--- src/rtl/seq_110011_tx_pkg.sv ---
// Shared types and constants for the 110011-sync serial frame transmitter.
package seq_110011_tx_pkg;

    typedef enum logic [1:0] {
        IDLE = 2'd0,
        SYNC = 2'd1,
        DATA = 2'd2,
        GAP  = 2'd3
    } state_t;

    localparam logic [5:0] SYNC_WORD_DEF = 6'b110011;
    localparam logic [4:0] STUFF_TRIGGER = 5'b11001;
    localparam int         SYNC_LEN      = 6;
    localparam int         HIST_W        = 5;
    localparam int         DATA_W_DEF    = 8;
    localparam int         GAP_LEN_DEF   = 2;

endpackage

--- src/rtl/seq_110011_tx.sv ---
// Serial frame transmitter: sync word, bit-stuffed payload, then an idle gap.
// Stuffing keeps the payload from ever recreating the sync word on the line.
module seq_110011_tx
    import seq_110011_tx_pkg::*;
#(
    parameter logic [5:0] SYNC_WORD = SYNC_WORD_DEF,
    parameter int         DATA_W    = DATA_W_DEF,
    parameter int         GAP_LEN   = GAP_LEN_DEF
) (
    input  logic              clk,
    input  logic              reset,
    input  logic              start,
    input  logic [DATA_W-1:0] data,
    output logic              ready,
    output logic              busy,
    output logic              x,
    output logic              done
);

    localparam int CNT_W = $clog2(DATA_W + 1);
    localparam int GAP_W = (GAP_LEN > 1) ? $clog2(GAP_LEN) : 1;

    state_t              state_q, state_d;
    logic                x_q, x_d;
    logic                done_q, done_d;
    logic [HIST_W-1:0]   hist_q, hist_d;
    logic [DATA_W-1:0]   shreg_q, shreg_d;
    logic [CNT_W-1:0]    bit_cnt_q, bit_cnt_d;
    logic [2:0]          sync_idx_q, sync_idx_d;
    logic [GAP_W-1:0]    gap_cnt_q, gap_cnt_d;

    logic pay_bit;
    logic stuff;
    logic emit_payload;

    assign pay_bit      = shreg_q[DATA_W-1];
    assign stuff        = (hist_q == STUFF_TRIGGER) && pay_bit;
    // The edge ending the last sync bit already emits the first payload bit.
    assign emit_payload = ((state_q == SYNC) && (sync_idx_q == 3'(SYNC_LEN))) ||
                          ((state_q == DATA) && (bit_cnt_q != '0));

    always_comb begin
        // NOTE: every signal gets a default first so no path leaves it unassigned (no latch).
        state_d    = state_q;
        x_d        = 1'b0;
        done_d     = 1'b0;
        hist_d     = hist_q;
        shreg_d    = shreg_q;
        bit_cnt_d  = bit_cnt_q;
        sync_idx_d = sync_idx_q;
        gap_cnt_d  = gap_cnt_q;

        unique case (state_q)
            IDLE: begin
                if (start) begin
                    shreg_d    = data;
                    x_d        = SYNC_WORD[SYNC_LEN-1];
                    hist_d     = {{(HIST_W-1){1'b0}}, SYNC_WORD[SYNC_LEN-1]};
                    sync_idx_d = 3'd1;
                    bit_cnt_d  = CNT_W'(DATA_W);
                    state_d    = SYNC;
                end
            end
            SYNC: begin
                if (sync_idx_q != 3'(SYNC_LEN)) begin
                    x_d        = SYNC_WORD[3'(SYNC_LEN-1) - sync_idx_q];
                    hist_d     = {hist_q[HIST_W-2:0], x_d};
                    sync_idx_d = sync_idx_q + 3'd1;
                end else begin
                    state_d = DATA;
                end
            end
            DATA: begin
                if (bit_cnt_q == '0) begin
                    state_d   = GAP;
                    done_d    = 1'b1;
                    gap_cnt_d = GAP_W'(GAP_LEN - 1);
                end
            end
            GAP: begin
                if (gap_cnt_q == '0) state_d = IDLE;
                else                 gap_cnt_d = gap_cnt_q - GAP_W'(1);
            end
            default: state_d = IDLE;
        endcase

        // A stuffed 0 goes out in place of a 1 that would complete the trigger.
        if (emit_payload) begin
            if (stuff) begin
                x_d = 1'b0;
            end else begin
                x_d       = pay_bit;
                shreg_d   = shreg_q << 1;
                bit_cnt_d = bit_cnt_q - CNT_W'(1);
            end
            hist_d = {hist_q[HIST_W-2:0], x_d};
        end
    end

    always_ff @(posedge clk) begin
        // NOTE: sequential state uses non-blocking assignments so all registers update together.
        if (!reset) begin
            state_q    <= IDLE;
            x_q        <= 1'b0;
            done_q     <= 1'b0;
            hist_q     <= '0;
            shreg_q    <= '0;
            bit_cnt_q  <= '0;
            sync_idx_q <= '0;
            gap_cnt_q  <= '0;
        end else begin
            state_q    <= state_d;
            x_q        <= x_d;
            done_q     <= done_d;
            hist_q     <= hist_d;
            shreg_q    <= shreg_d;
            bit_cnt_q  <= bit_cnt_d;
            sync_idx_q <= sync_idx_d;
            gap_cnt_q  <= gap_cnt_d;
        end
    end

    assign ready = (state_q == IDLE);
    assign busy  = (state_q != IDLE);
    assign x     = x_q;
    assign done  = done_q;

endmodule

--- config.mk ---
export PLATFORM = ihp-sg13g2
export DESIGN_NAME = seq_110011_tx
export DESIGN_NICKNAME = d
export VERILOG_FILES = /design/src/rtl/seq_110011_tx_pkg.sv /design/src/rtl/seq_110011_tx.sv
export SDC_FILE = /design/constraint.sdc
export NUM_CORES = 1
export LEC_CHECK = 0
export BUFFER_PORTS_ARGS = -buffer_cell sg13g2_buf_2
export CAP_MARGIN = 10
export CORE_ASPECT_RATIO = 1.2
export CORE_MARGIN = 20
export CORE_UTILIZATION = 30
export DETAILED_ROUTE_END_ITERATION = 10
export PLACE_DENSITY = 0.53
export SLEW_MARGIN = 20
export SYNTH_ARGS = -nofsm -noshare
export SYNTH_HDL_FRONTEND = slang
export SYNTH_SLANG_ARGS = --single-unit
--- constraint.sdc ---
create_clock -name clk -period 2.5 [get_ports clk]
set_input_delay 0 -clock clk [delete_from_list [all_inputs] [get_ports clk]]
set_output_delay 0 -clock clk [all_outputs]
set_load 0.03 [all_outputs]
* Word level (Yosys, flattened, before mapping)
Memory sizes are Yosys's and may differ from the RTL's. Index checks and enable logic that the tools add are counted. Widths: inputs -> output; s select.
Operators by class: add/subtract/negate cells 4, order comparisons 1, equality and inequality tests 13, muxes and demuxes 30, reduce and logical (&&, ||, !) cells 16
Operator list (count):
- $mux 8 | 4
- $mux 4 | 4
- $mux 5 | 3
- $pmux 5 s2 | 1
- $mux 1 | 8
- $mux 2 | 4
- $pmux 2 s4 | 1
- $mux 3 | 2
- $ne 2x2->1 const B | 3
- $ne 3x2->1 const B | 2
- $pmux 3 s2 | 1
- $reduce_and 3->1 | 2
- $reduce_bool 2->1 | 3
- $eq 5x5->1 const B | 1
- $eq 2x2->1 const B | 2
- $logic_not 4->1 | 1
- $lt 3x4->1 const B | 1
- $ne 2x1->1 const B | 2
- $pmux 1 s2 | 2
- $reduce_and 2->1 | 2
- $reduce_and 4->1 | 1
- $reduce_bool 4->1 | 1
- $sub 4x1->4 const B | 1
- $add 3x1->3 const B | 1
- 9 further kinds | 11
Word-level totals: flip-flop bits (word level) 25, bits in read-only memories 8, output and inout bits 4, word-level logic and storage cells 73, memories 1
Memories:
- (name not given) | depth 8, bits a word 1, read ports 1, clocked after memory_dff 0, write ports 0, RTL line seq_110011_tx.sv:66 | x_d = SYNC_WORD[3'(SYNC_LEN-1) - sync_idx_q];

* Logic depth before layout (Yosys ltp)
Gate-level depths: netlist of run 1.
depth in word-level cells 6, mapped depth 7, mapped depth without buffers 5

* Worst setup path after synthesis of run 1
OpenSTA, ideal clock, no wires.
path kind reg2reg, start register state_q[0], end register shreg_q[0], setup time 0.118 ns, arrival time 1.073 ns, data required time 2.382 ns, setup slack 1.310 ns, cell stages (with the launch flop) 7, path buffers 2, period minus slack after synthesis 1.190 ns, cell sequence dfrbpq_1 -> buf_16 -> nor2_1 -> nand2_1 -> buf_4 -> mux2_1 -> and3_1
Between the ends: cells in the longest elaborated chain, start to end 4, elaborated cells between the ends (all ways) 9
RTL lines:
- from (decl) | RTL line seq_110011_tx.sv:23 | state_t state_q, state_d;
- from (signal assigned) | RTL line seq_110011_tx.sv:112 | state_q <= state_d;
- $logic_not 2->1 *
- named net ready | RTL line seq_110011_tx.sv:14 | output logic ready,
- $mux 8 * | RTL line seq_110011_tx.sv:53 | unique case (state_q)
- $mux 8 | RTL line seq_110011_tx.sv:89 | if (stuff) begin
- $mux 8 * | RTL line seq_110011_tx.sv:88 | if (emit_payload) begin
- to (signal assigned) | RTL line seq_110011_tx.sv:116 | shreg_q <= shreg_d;
- to (decl) | RTL line seq_110011_tx.sv:27 | logic [DATA_W-1:0] shreg_q, shreg_d;
Mark *: on every way through the listed nets, which the timed path passes. The rest lies on a longest branch. A chain may end at the register's enable or synchronous reset.

* Final worst setup path of run 1
start register state_q[0], end register shreg_q[6]
Between the ends: cells in the longest elaborated chain, start to end 4, elaborated cells between the ends (all ways) 9
RTL lines (RTL line):
- $logic_not 2->1 (tied with other cells) | seq_110011_tx.sv:53
- $mux 8 (tied with other cells) | seq_110011_tx.sv:53
- $mux 8 or $logic_or 1x1->1 (tied branches) | seq_110011_tx.sv:89, seq_110011_tx.sv:39
- $mux 8 * | seq_110011_tx.sv:88
Every way passes the cells marked *; elsewhere a longest branch is shown, timed or not.

==> reports/qor.yml, run 1 <==
place:
  port_buffers: 14
  hpwl_um: 2910
  gp_congestion: 0.482
final_layout:
  drive_above_1_share_pct: 11.7
  mostFrequentLayoutCells: "25 x dfrbpq_1, 25 x tiehi, 18 x nor2_1"
  syn_to_final_growth_pct: 12.6
  diodes: 0
  fill_cells: 523
  final_nets: 198
logic_synthesis:
  ys_warn_count: 1
  synth_area_sq_um: 2420
  synth_xor_area_share_pct: 0
  syn_inst: 141
  syn_avg_cell_area_sq_um: 17.2
  yosysSeqAreaShare_pct: 50.5
  synth_compound_area_share_pct: 12.0
  synthDistinctLibCells: 27
  ys_ff_latch: 25
  muxShareOfSynthArea_pct: 6.74
  synthSimpleGateAreaFrac_pct: 22.8
  synth_comb_area_leader: "simple AND/OR/NAND/NOR gates"
grt:
  grtUsagemetal3_pct: 5.71
  grt_pass1_vias: 1069
  grt_overflow: 0
  grt_antenna_before_repair: 0
  grt_max_degree: 9
  gr-usage-metal2_pct: 7.66
  grt_pass1_wl_um: 6160
  grt_use_total_pct: 3.31
  grtUsagemetal4_pct: 0
  top_usage_layer: "Metal2"
min_path:
  min_path_type: "primary input to flip-flop"
timing:
  whs_ns: 0.0180
  maxSlewViolCount: 0
  fmax_mhz: 685
  finClkSkew_ns: 0.00440
  grt_setup_unrepaired: "no"
  hold_viol: 0
  period_minus_slack_ns: 1.46
  period_share_pct: 58.4
  setup_viol: 0
  drv_fanout: 0
  tns_ns: 0
  tightest_slew_ns: 0.314
  max_slew_margin_pct: 87.5
power:
  pwr_density_cell_nw_per_um2: 288
  max-vdd-ir-drop_mv: 1.42
  total_power_uw: 785
  leakage_nw: 316
clock_tree:
  cts_buffer_depth: 2
  post-cts-setup-buffers: 0
  clk_latency_ns: 0.19
  clock-root-buffer: "buf_4"
  cts_inserted_buffers: 5
  cts_sinks: 25
  post_cts_resized: 0
  clk_transition_reported_paths_ns: 0.05
  cts_hold_buf: 0
  cts_tree: "built"
  ctsHtreeMaxLevel: 2
floorplanning:
  rows: 25
  taps: 0
  die_w_um: 122
  die_h_um: 138
  die-area_sq_um: 16900
  io_pins: 15
  initial_core_util_pct: 31.4
  coreArea_sq_um: 7710
routing:
  num_vias: 1014
  ant_nets: 0
  drc: 0
  routed_wl_um: 3710
  viasPerCell: 5.39
  firstDrtPassIters: 4
  drt_iter0_drc: 30
  wl_per_cell_um: 19.7
setup_path:
  crit_path_start_kind: "flip-flop"
  cp_max_fo: 8
  critPathCaptureType: "flip-flop"
  worstPathArrival_ns: 1.52
  required_ns: 2.56
  crit_type: "flip-flop to flip-flop"
run:
  cap_viol_max_count: 0
run_status:
  outcome: "finished clean"
==> synthesized netlist by cell type (all sizes together) <==
cell type	count	share of area [%]
or3	1	0.52
nand2b	4	1.7
buf	6	5.6
and3	2	1.0
nand3b	1	0.52
inv	9	2.0
nor2b	3	1.3
nand2	13	3.9
nand4	1	0.45
a21oi	8	3.2
nor2	18	5.4
and2	4	1.5
dfrbpq	25	51
a221oi	3	1.8
tiehi	1	0.30
o21ai	8	3.0
nor4	2	0.90
mux2	9	6.7
nor3	9	3.4
a21o	5	2.6
a22oi	3	1.3
nand3	6	2.2
==> report_power, final <==
part | switching [mW] | internal [mW] | total (mW)
logic | 0.0312 | 0.0258 | 0.0570
registers | 0.00639 | 0.557 | 0.563
clock network | 0.0864 | 0.0775 | 0.164
total | 0.124 | 0.660 | 0.785
==> critical path: stages (launching register included) <==
cell and delay (ns):
dfrbpq_1 0.20, buf_1 0.16, nor2b_2 0.18, nand4_1 0.26
a21oi_2 0.18, buf_1 0.19, nor2_1 0.07, nor3_1 0.09
==> registers in the layout (all words and copies together) (netlist names) <==
signal      flops
bit_cnt_q       4
done            1
gap_cnt_q       1
hist_q          5
shreg_q         8
state_q         2
sync_idx_q      3
x               1
==> area by class of cell <==
cell class                 instances  area [sq um]  share of cell area (%)
sequential                        25          1220                    44.9
multi-input combinational        100          1010                    36.9
tie                               25           181                    6.65
timing repair buffer              21           178                    6.52
clock buffer                       5          72.6                    2.66
inverter                           9          49.0                    1.80
clock inverter                     3          16.3                   0.598
==> layer usage <==
metal | routed length, um | up-vias
Metal1 | - | 572
Metal2 | 1970 | 434
Metal3 | 1690 | 8
Metal4 | 43 | 0
Metal5 | 0 | -
==> per-stage QoR <==
step | util (%) | setup WS [ns] | std cells | cell area (sq um)
floorplan | - | 1.31 | 165 | 2600
global route | 35.4 | 0.882 | 188 | 2730
finish | 35.4 | 1.04 | 188 | 2730
detailed placement | 34.2 | 1.05 | 180 | 2640
CTS | 35.4 | 1.02 | 188 | 2730
global placement | 34.2 | 1.11 | 180 | 2640
==> cell families (layout without fill, tap and decap cells) <==
logic type,after synthesis,after routing
mux,9,9
compound gates,27,27
other cells,1,25
flops,25,25
simple gates,64,64
buf+inv,15,38
==> worst paths after layout <==
check | cells after the start | to | startpoint | slack, ns
setup / recovery | 7 | shreg_q[6]$_SDFF_PN0_ | state_q[0]$_SDFFE_PN0P_ | 1.04
hold / removal | 3 | state_q[0]$_SDFFE_PN0P_ | reset | 0.02
setup reg to reg | 7 | shreg_q[6]$_SDFF_PN0_ | state_q[0]$_SDFFE_PN0P_ | 1.04
hold reg to reg | 1 | done$_SDFF_PN0_ | state_q[0]$_SDFFE_PN0P_ | 0.28
(Power assumes the default switching activity.)
==> run 2: changes to the inputs <==
- ABC_AREA: default -> 1
- PLACE_DENSITY: 0.53 -> 0.54
- clock period: 2.5 -> 1.21 ns (I/O delays scaled with it)
==> reports/qor.yml, run 2 <==
run_status:
  outcome: "finished clean"
timing:
  grt_setup_unrepaired: "no"
  fmax_mhz: 924  # +35%
  setup_viol: 0  # unchanged
  hold_viol: 0  # unchanged
  period_minus_slack_ns: 1.08  # -0.377 ns
  finClkSkew_ns: 0.0101  # +0.00567 ns
  drv_fanout: 0  # unchanged
  period_share_pct: 89.4  # +31 points
  tightest_slew_ns: 0.197  # -0.118 ns
  max_slew_margin_pct: 92.2  # +4.7 points
  tns_ns: 0  # unchanged
  maxSlewViolCount: 0  # unchanged
setup_path:
  crit_type: "flip-flop to flip-flop"
  required_ns: 1.28  # -1.28 ns
  critPathCaptureType: "flip-flop"
  worstPathArrival_ns: 1.15  # -0.37 ns
  cp_max_fo: 8  # unchanged
  crit_path_start_kind: "flip-flop"
logic_synthesis:
  synth_area_sq_um: 2410  # -0.45%
  syn_inst: 166  # +18%
  synthTopCellsByCount: "30 x nand2_1, 25 x dfrbpq_1, 23 x a21oi_1"
  synthDistinctLibCells: 23  # -15%
  ys.flop_type: "dfrbpq_1"
  syn_avg_cell_area_sq_um: 14.5  # -15%
  synth_most_common_cell: "nand2_1"
  synth_top_area_share_pct: 50.8  # +0.23 points
  synth_top_area_cell: "dfrbpq_1"
  ys_warn_count: 1  # unchanged
  yosysSeqAreaShare_pct: 50.8  # +0.23 points
  synth_top_cells_by_area: "dfrbpq_1 51%, nand2_1 9.0%, a21oi_1 8.6%"
  ys_ff_latch: 25  # unchanged
power:
  internal_power_mw: 1.49  # +130%
  clock_power_share_pct: 18.5  # -2.4 points
  pwr-share-comb_pct: 15.5  # +8.2 points
  switchingPower_uw: 417  # +240%
  max-vdd-ir-drop_mv: 6.21  # +340%
  swShare_pct: 21.8  # +6.0 points
  leakage_nw: 310  # -2.0%
  total_power_mw: 1.91  # +140%
  pwr_density_cell_nw_per_um2: 666  # +130%
  power_frac_seq_pct: 66.0  # -5.8 points
clock_tree:
  cts_hold_buf: 0  # unchanged
  clk_transition_reported_paths_ns: 0.05  # about the same
  clk_latency_ns: 0.20  # about the same
  post-cts-setup-buffers: 0  # unchanged
  clock-root-buffer: "buf_4"
  ctsHtreeMaxLevel: 2  # unchanged
  cts_tree: "built"
  cts_sinks: 25  # unchanged
  cts_buffer_depth: 2  # unchanged
  post_cts_resized: 0  # unchanged
  cts_inserted_buffers: 5  # unchanged
routing:
  ant_nets: 0  # unchanged
  viasPerCell: 5.16  # -4.3%
  drt_iter0_drc: 60  # +100%
  routed_wl_um: 4010  # +8.2%
  firstDrtPassIters: 4  # unchanged
  num_vias: 1146  # +13%
  drc: 0  # unchanged
  wl_metal4_um: 44  # +2.3%
  dr_wl_metal3_um: 1740  # +2.5%
  wl_per_cell_um: 18.1  # -8.4%
  wl_metal2_um: 2230  # +13%
place:
  hpwl_um: 3100  # +6.6%
  port_buffers: 14  # unchanged
  gp_congestion: 0.477  # -0.97%
final_layout:
  reg_top3: "shreg_q x8, hist_q x5, bit_cnt_q x4"
  final_nets: 232  # +17%
  fin_util_pct: 37.2  # +1.8 points
  syn_to_final_growth_pct: 18.9
  final_common_cell: "nand2_1"
  drive_above_1_share_pct: 14.9  # +3.2 points
  mostFrequentLayoutCells: "30 x nand2_1, 25 x dfrbpq_1, 25 x tiehi"
  diodes: 0  # unchanged
  regMostFlops: "shreg_q"
  fill_cells: 511  # -2.3%
  largest_register_ffs: 8  # unchanged
floorplanning:
  die-area_sq_um: 16800  # -0.31%
  io_pins: 15  # unchanged
  die_h_um: 138  # -0.16%
  taps: 0  # unchanged
  rows: 25  # unchanged
  initial_core_util_pct: 31.3  # -0.14 points
  die_w_um: 122  # -0.15%
  coreArea_sq_um: 7710  # unchanged
grt:
  grt_antenna_before_repair: 0  # unchanged
  grt_overflow: 0  # unchanged
  grt_pass1_wl_um: 6790  # +10%
  grt_use_total_pct: 3.65  # +0.34 points
  grt_pass1_vias: 1190  # +11%
  grt_max_degree: 9  # unchanged
min_path:
  min_path_type: "primary input to flip-flop"
run:
  cap_viol_max_count: 0  # unchanged
## run 2: cell types whose count changed after synthesis, sizes merged, moves of 2 or more
cell,before,now
and2,4,2
nand3,6,8
a221oi,3,0
a21oi,8,23
mux2,9,0
o21ai,8,5
buf,6,3
nor2b,3,13
inv,9,16
a22oi,3,0
a21o,5,0
nand2,13,36
## run 2: logic make-up (layout without fill, tap and decap cells)
logic type             Yosys count  after routing  synth area share [%]
and+or+nand+nor                 93             93                  33.0
buffers and inverters           19             51                  5.41
other                            1             25                 0.301
DFF                             25             25                  50.8
AOI/OAI and AO/OA               28             28                  10.5
## run 2: layout make-up
type                       instances  area [sq um]  area share (%)
clock buffer                       5          72.6            2.53
timing repair buffer              27           223            7.78
tie                               25           181            6.33
sequential                        25          1220            42.7
inverter                          16          99.8            3.48
multi-input combinational        121          1050            36.6
clock inverter                     3          16.3           0.569
## run 2: final timing paths
check	from	endpoint	slack (ns)	depth (start not counted)
hold / removal	data[0]	shreg_q[0]$_SDFF_PN0_	0.01	3
setup reg to reg	state_q[1]$_SDFFE_PN0P_	shreg_q[7]$_SDFF_PN0_	0.13	8
hold reg to reg	shreg_q[0]$_SDFF_PN0_	shreg_q[1]$_SDFF_PN0_	0.30	2
setup / recovery	state_q[1]$_SDFFE_PN0P_	shreg_q[7]$_SDFF_PN0_	0.13	8
## run 2: layer usage
layer,global-route usage [%],vias to the layer above,part of all wire [%]
Metal5,0,-,0
Metal4,0,0,1.1
Metal3,5.89,18,43
Metal2,8.98,486,56
Metal1,-,642,-
## run 2: power groups by stage
stage,clock [mW],sequential [mW],combinational (mW)
after global routing,0.393,1.27,0.338
after floorplan,0,1.27,0.208
final,0.354,1.26,0.295
after detailed placement,0,1.28,0.295
after global placement,0,1.28,0.296
after CTS,0.367,1.26,0.297
## run 2: per-stage QoR
stage	worst slack [ns]	hold WS [ns]	std cells	cell area (sq um)
finish	0.128	0.0134	222	2870
global route	0.00566	0.0256	222	2870
CTS	0.110	0.00250	222	2870
detailed placement	0.132	0.217	214	2780
global placement	0.124	0.215	214	2780
floorplan	0.199	0.145	190	2590
## run 2: worst max-delay path: stages (launching register included)
cell and delay, ns:
dfrbpq_1 0.27, nor2_2 0.13, nand2_2 0.11, buf_1 0.15, nor2b_1 0.09, a21oi_1 0.04, nand2_1 0.04, nand2_1 0.05
a21oi_1 0.07
==> run 3: changes to the inputs <==
- clock period: 1.21 -> 0.9 ns (I/O delays scaled with it)
==> reports/qor.yml, run 3 (synthesis gave the netlist of run 2 again) <==
run:
  cap_viol_max_count: 0  # unchanged
min_path:
  min_delay_path_depth: 3  # unchanged
  min_path_type: "primary input to flip-flop"
  min_from: "data[0]"
  whs_endpoint: "shreg_q[0]$_SDFF_PN0_"
power:
  leakage_nw: 277  # -11%
  total_power_mw: 2.80  # +47%
  pwr-share-comb_pct: 22.6  # +7.1 points
  power_frac_seq_pct: 60.4  # -5.6 points
  swShare_pct: 23.0  # +1.2 points
  pwr_density_cell_nw_per_um2: 810  # +22%
  clock_power_share_pct: 17.0  # -1.5 points
  max-vdd-ir-drop_mv: 10.3  # +66%
  internal_power_mw: 2.16  # +45%
  switchingPower_uw: 644  # +54%
final_layout:
  final_common_cell: "buf_1"
  fin_util_pct: 44.9  # +7.7 points
  syn_to_final_growth_pct: 43.4
  drive_above_1_share_pct: 33.2  # +18 points
  final_cells: 262  # +18%
  final_nets: 272  # +17%
  reg_top3: "shreg_q x8, hist_q x5, bit_cnt_q x4"
  largest_register_ffs: 8  # unchanged
  mostFrequentLayoutCells: "39 x buf_1, 25 x tiehi, 22 x nand2_1, 22 x dfrbpq_1, 20 x buf_2"
  fin_area_sq_um: 3460  # +21%
  diodes: 0  # unchanged
  fill_cells: 514  # +0.59%
  regMostFlops: "shreg_q"
clock_tree:
  cts_hold_buf: 0  # unchanged
  cts_sinks: 25  # unchanged
  cts_tree: "built"
  clk_latency_ns: 0.20  # about the same
  clk_transition_reported_paths_ns: 0.05  # about the same
  cts_inserted_buffers: 5  # unchanged
  clock-root-buffer: "buf_4"
  cts_buffer_depth: 2  # unchanged
  ctsHtreeMaxLevel: 2  # unchanged
floorplanning:
  die-area_sq_um: 16800  # unchanged
  initial_core_util_pct: 31.3  # unchanged
  coreArea_sq_um: 7710  # unchanged
  io_pins: 15  # unchanged
  die_h_um: 138  # unchanged
  rows: 25  # unchanged
  die_w_um: 122  # unchanged
  taps: 0  # unchanged
timing:
  finClkSkew_ns: 0.00845  # -0.00162 ns
  tightest_slew_ns: 0.210  # +0.0139 ns
  setup_viol: 8  # +8
  drv_fanout: 0  # unchanged
  period_share_pct: 104  # +15 points
  fmax_mhz: 1070  # +15%
  period_minus_slack_ns: 0.937  # -0.145 ns
  whs_ns: 0.0555  # +0.0421 ns
  maxSlewViolCount: 0  # unchanged
  hold_viol: 0  # unchanged
  worst_slack_ns: -0.0369  # -0.165 ns
  max_slew_margin_pct: 91.6  # -0.55 points
  grt_setup_unrepaired: "yes"
  tns_ns: -0.207  # -0.207 ns
setup_path:
  cp_slowest_stage_delay_ns: 0.23  # -0.04 ns
  rr_worst_depth: 7  # -1
  critical_path.cell_chain: "nor2_2 > nand2_2 > buf_8 > buf_2 > a21oi_2 > nor2b_1 > nor3_1"
  critPathCaptureType: "flip-flop"
  crit_type: "flip-flop to flip-flop"
  r2r-end: "shreg_q[2]$_SDFF_PN0_"
  rrSetupSlack_ns: -0.04  # -0.16 ns
  cp_max_fo: 7  # -1
  worstPathArrival_ns: 1.01  # -0.14 ns
  required_ns: 0.98  # -0.30 ns
  reg2reg_from: "state_q[0]$_SDFFE_PN0P_"
  crit_path_start_kind: "flip-flop"
  critPathSlowestCell: "dfrbpq_2"
routing:
  drt_iter0_drc: 65  # +8.3%
  firstDrtPassIters: 4  # unchanged
  routed_wl_um: 4580  # +14%
  wl_metal2_um: 2740  # +23%
  wl_per_cell_um: 17.5  # -3.2%
  drc: 0  # unchanged
  num_vias: 1261  # +10%
  wl_metal4_um: 55  # +25%
  viasPerCell: 4.81  # -6.8%
  ant_nets: 0  # unchanged
  dr_wl_metal3_um: 1790  # +3.0%
grt:
  grt_pass1_wl_um: 7180  # +5.7%
  grt_pass1_vias: 1290  # +8.4%
  grt_max_degree: 9  # unchanged
  grt_antenna_before_repair: 0  # unchanged
  grt_overflow: 0  # unchanged
  grt_use_total_pct: 3.88  # +0.24 points
place:
  dp_slack_ns: -0.0307  # -0.163 ns
  gp_congestion: 0.482  # +1.0%
  hpwl_um: 3280  # +5.7%
  placed_cells: 240  # +12%
  port_buffers: 14  # unchanged
  dpl_cell_area_sq_um: 3070  # +10%
run_status:
  violations: "setup timing"
  outcome: "complete, but fails checks"
==> run 3: changes by cell type in the layout (fill, tap and decap cells not counted), moves of 4 or more <==
cell | before | now
nor3_1 | 8 | 4
buf_2 | 15 | 20
buf_1 | 12 | 39
nand2_2 | 6 | 14
buf_8 | 0 | 7
a21oi_2 | 0 | 9
nor2_2 | 3 | 10
nor3_2 | 1 | 5
nand2_1 | 30 | 22
nor2_1 | 14 | 7
a21oi_1 | 23 | 14
nor2b_1 | 13 | 6
nor2b_2 | 0 | 7
==> run 3: worst max-delay path by stage <==
stage	from	to
global placement	state_q[0]$_SDFFE_PN0P_	shreg_q[4]$_SDFF_PN0_
detailed placement	state_q[0]$_SDFFE_PN0P_	sync_idx_q[1]$_SDFFE_PN0P_
floorplan	state_q[1]$_SDFFE_PN0P_	shreg_q[2]$_SDFF_PN0_
global route	state_q[0]$_SDFFE_PN0P_	shreg_q[1]$_SDFF_PN0_
CTS	state_q[0]$_SDFFE_PN0P_	shreg_q[6]$_SDFF_PN0_
finish	state_q[0]$_SDFFE_PN0P_	shreg_q[2]$_SDFF_PN0_
==> run 3: power by group through the flow <==
| stage | combinational [mW] | clock (mW) | sequential, mW |
|---|---|---|---|
| after floorplan | 0.299 | 0 | 1.72 |
| final | 0.633 | 0.477 | 1.69 |
| after detailed placement | 0.500 | 0 | 1.71 |
| after CTS | 0.564 | 0.497 | 1.69 |
| after global routing | 0.698 | 0.539 | 1.70 |
| after global placement | 0.501 | 0 | 1.71 |
==> run 3: layout make-up <==
class / count / area (sq um) / share of cell area, %
sequential: 25 / 1230 / 35.6
multi-input combinational: 121 / 1210 / 35.1
timing repair buffer: 67 / 644 / 18.6
tie: 25 / 181 / 5.24
inverter: 16 / 102 / 2.94
clock buffer: 5 / 72.6 / 2.10
clock inverter: 3 / 16.3 / 0.472
==> run 3: worst max-delay path, delay by kind of cell (launching register included) <==
| family | cells | cell delay (ns) |
|---|---|---|
| AND/OR/NAND/NOR | 4 | 0.33 |
| buffers and inverters | 2 | 0.20 |
| flip-flops | 1 | 0.23 |
| AO/OA/AOI/OAI | 1 | 0.06 |
==> run 3: repair_timing <==
item,in CTS,in global routing
setup buffers,8,6
setup endpoints to repair,18,23
pin swaps,4,11
gates resized for setup,17,27
==> run 3: routing by layer <==
metal | vias up | global-route usage, % | part of all wire, %
Metal5 | - | 0 | 0
Metal4 | 0 | 0 | 1.2
Metal3 | 16 | 5.86 | 39
Metal2 | 522 | 10.1 | 60
Metal1 | 723 | - | -
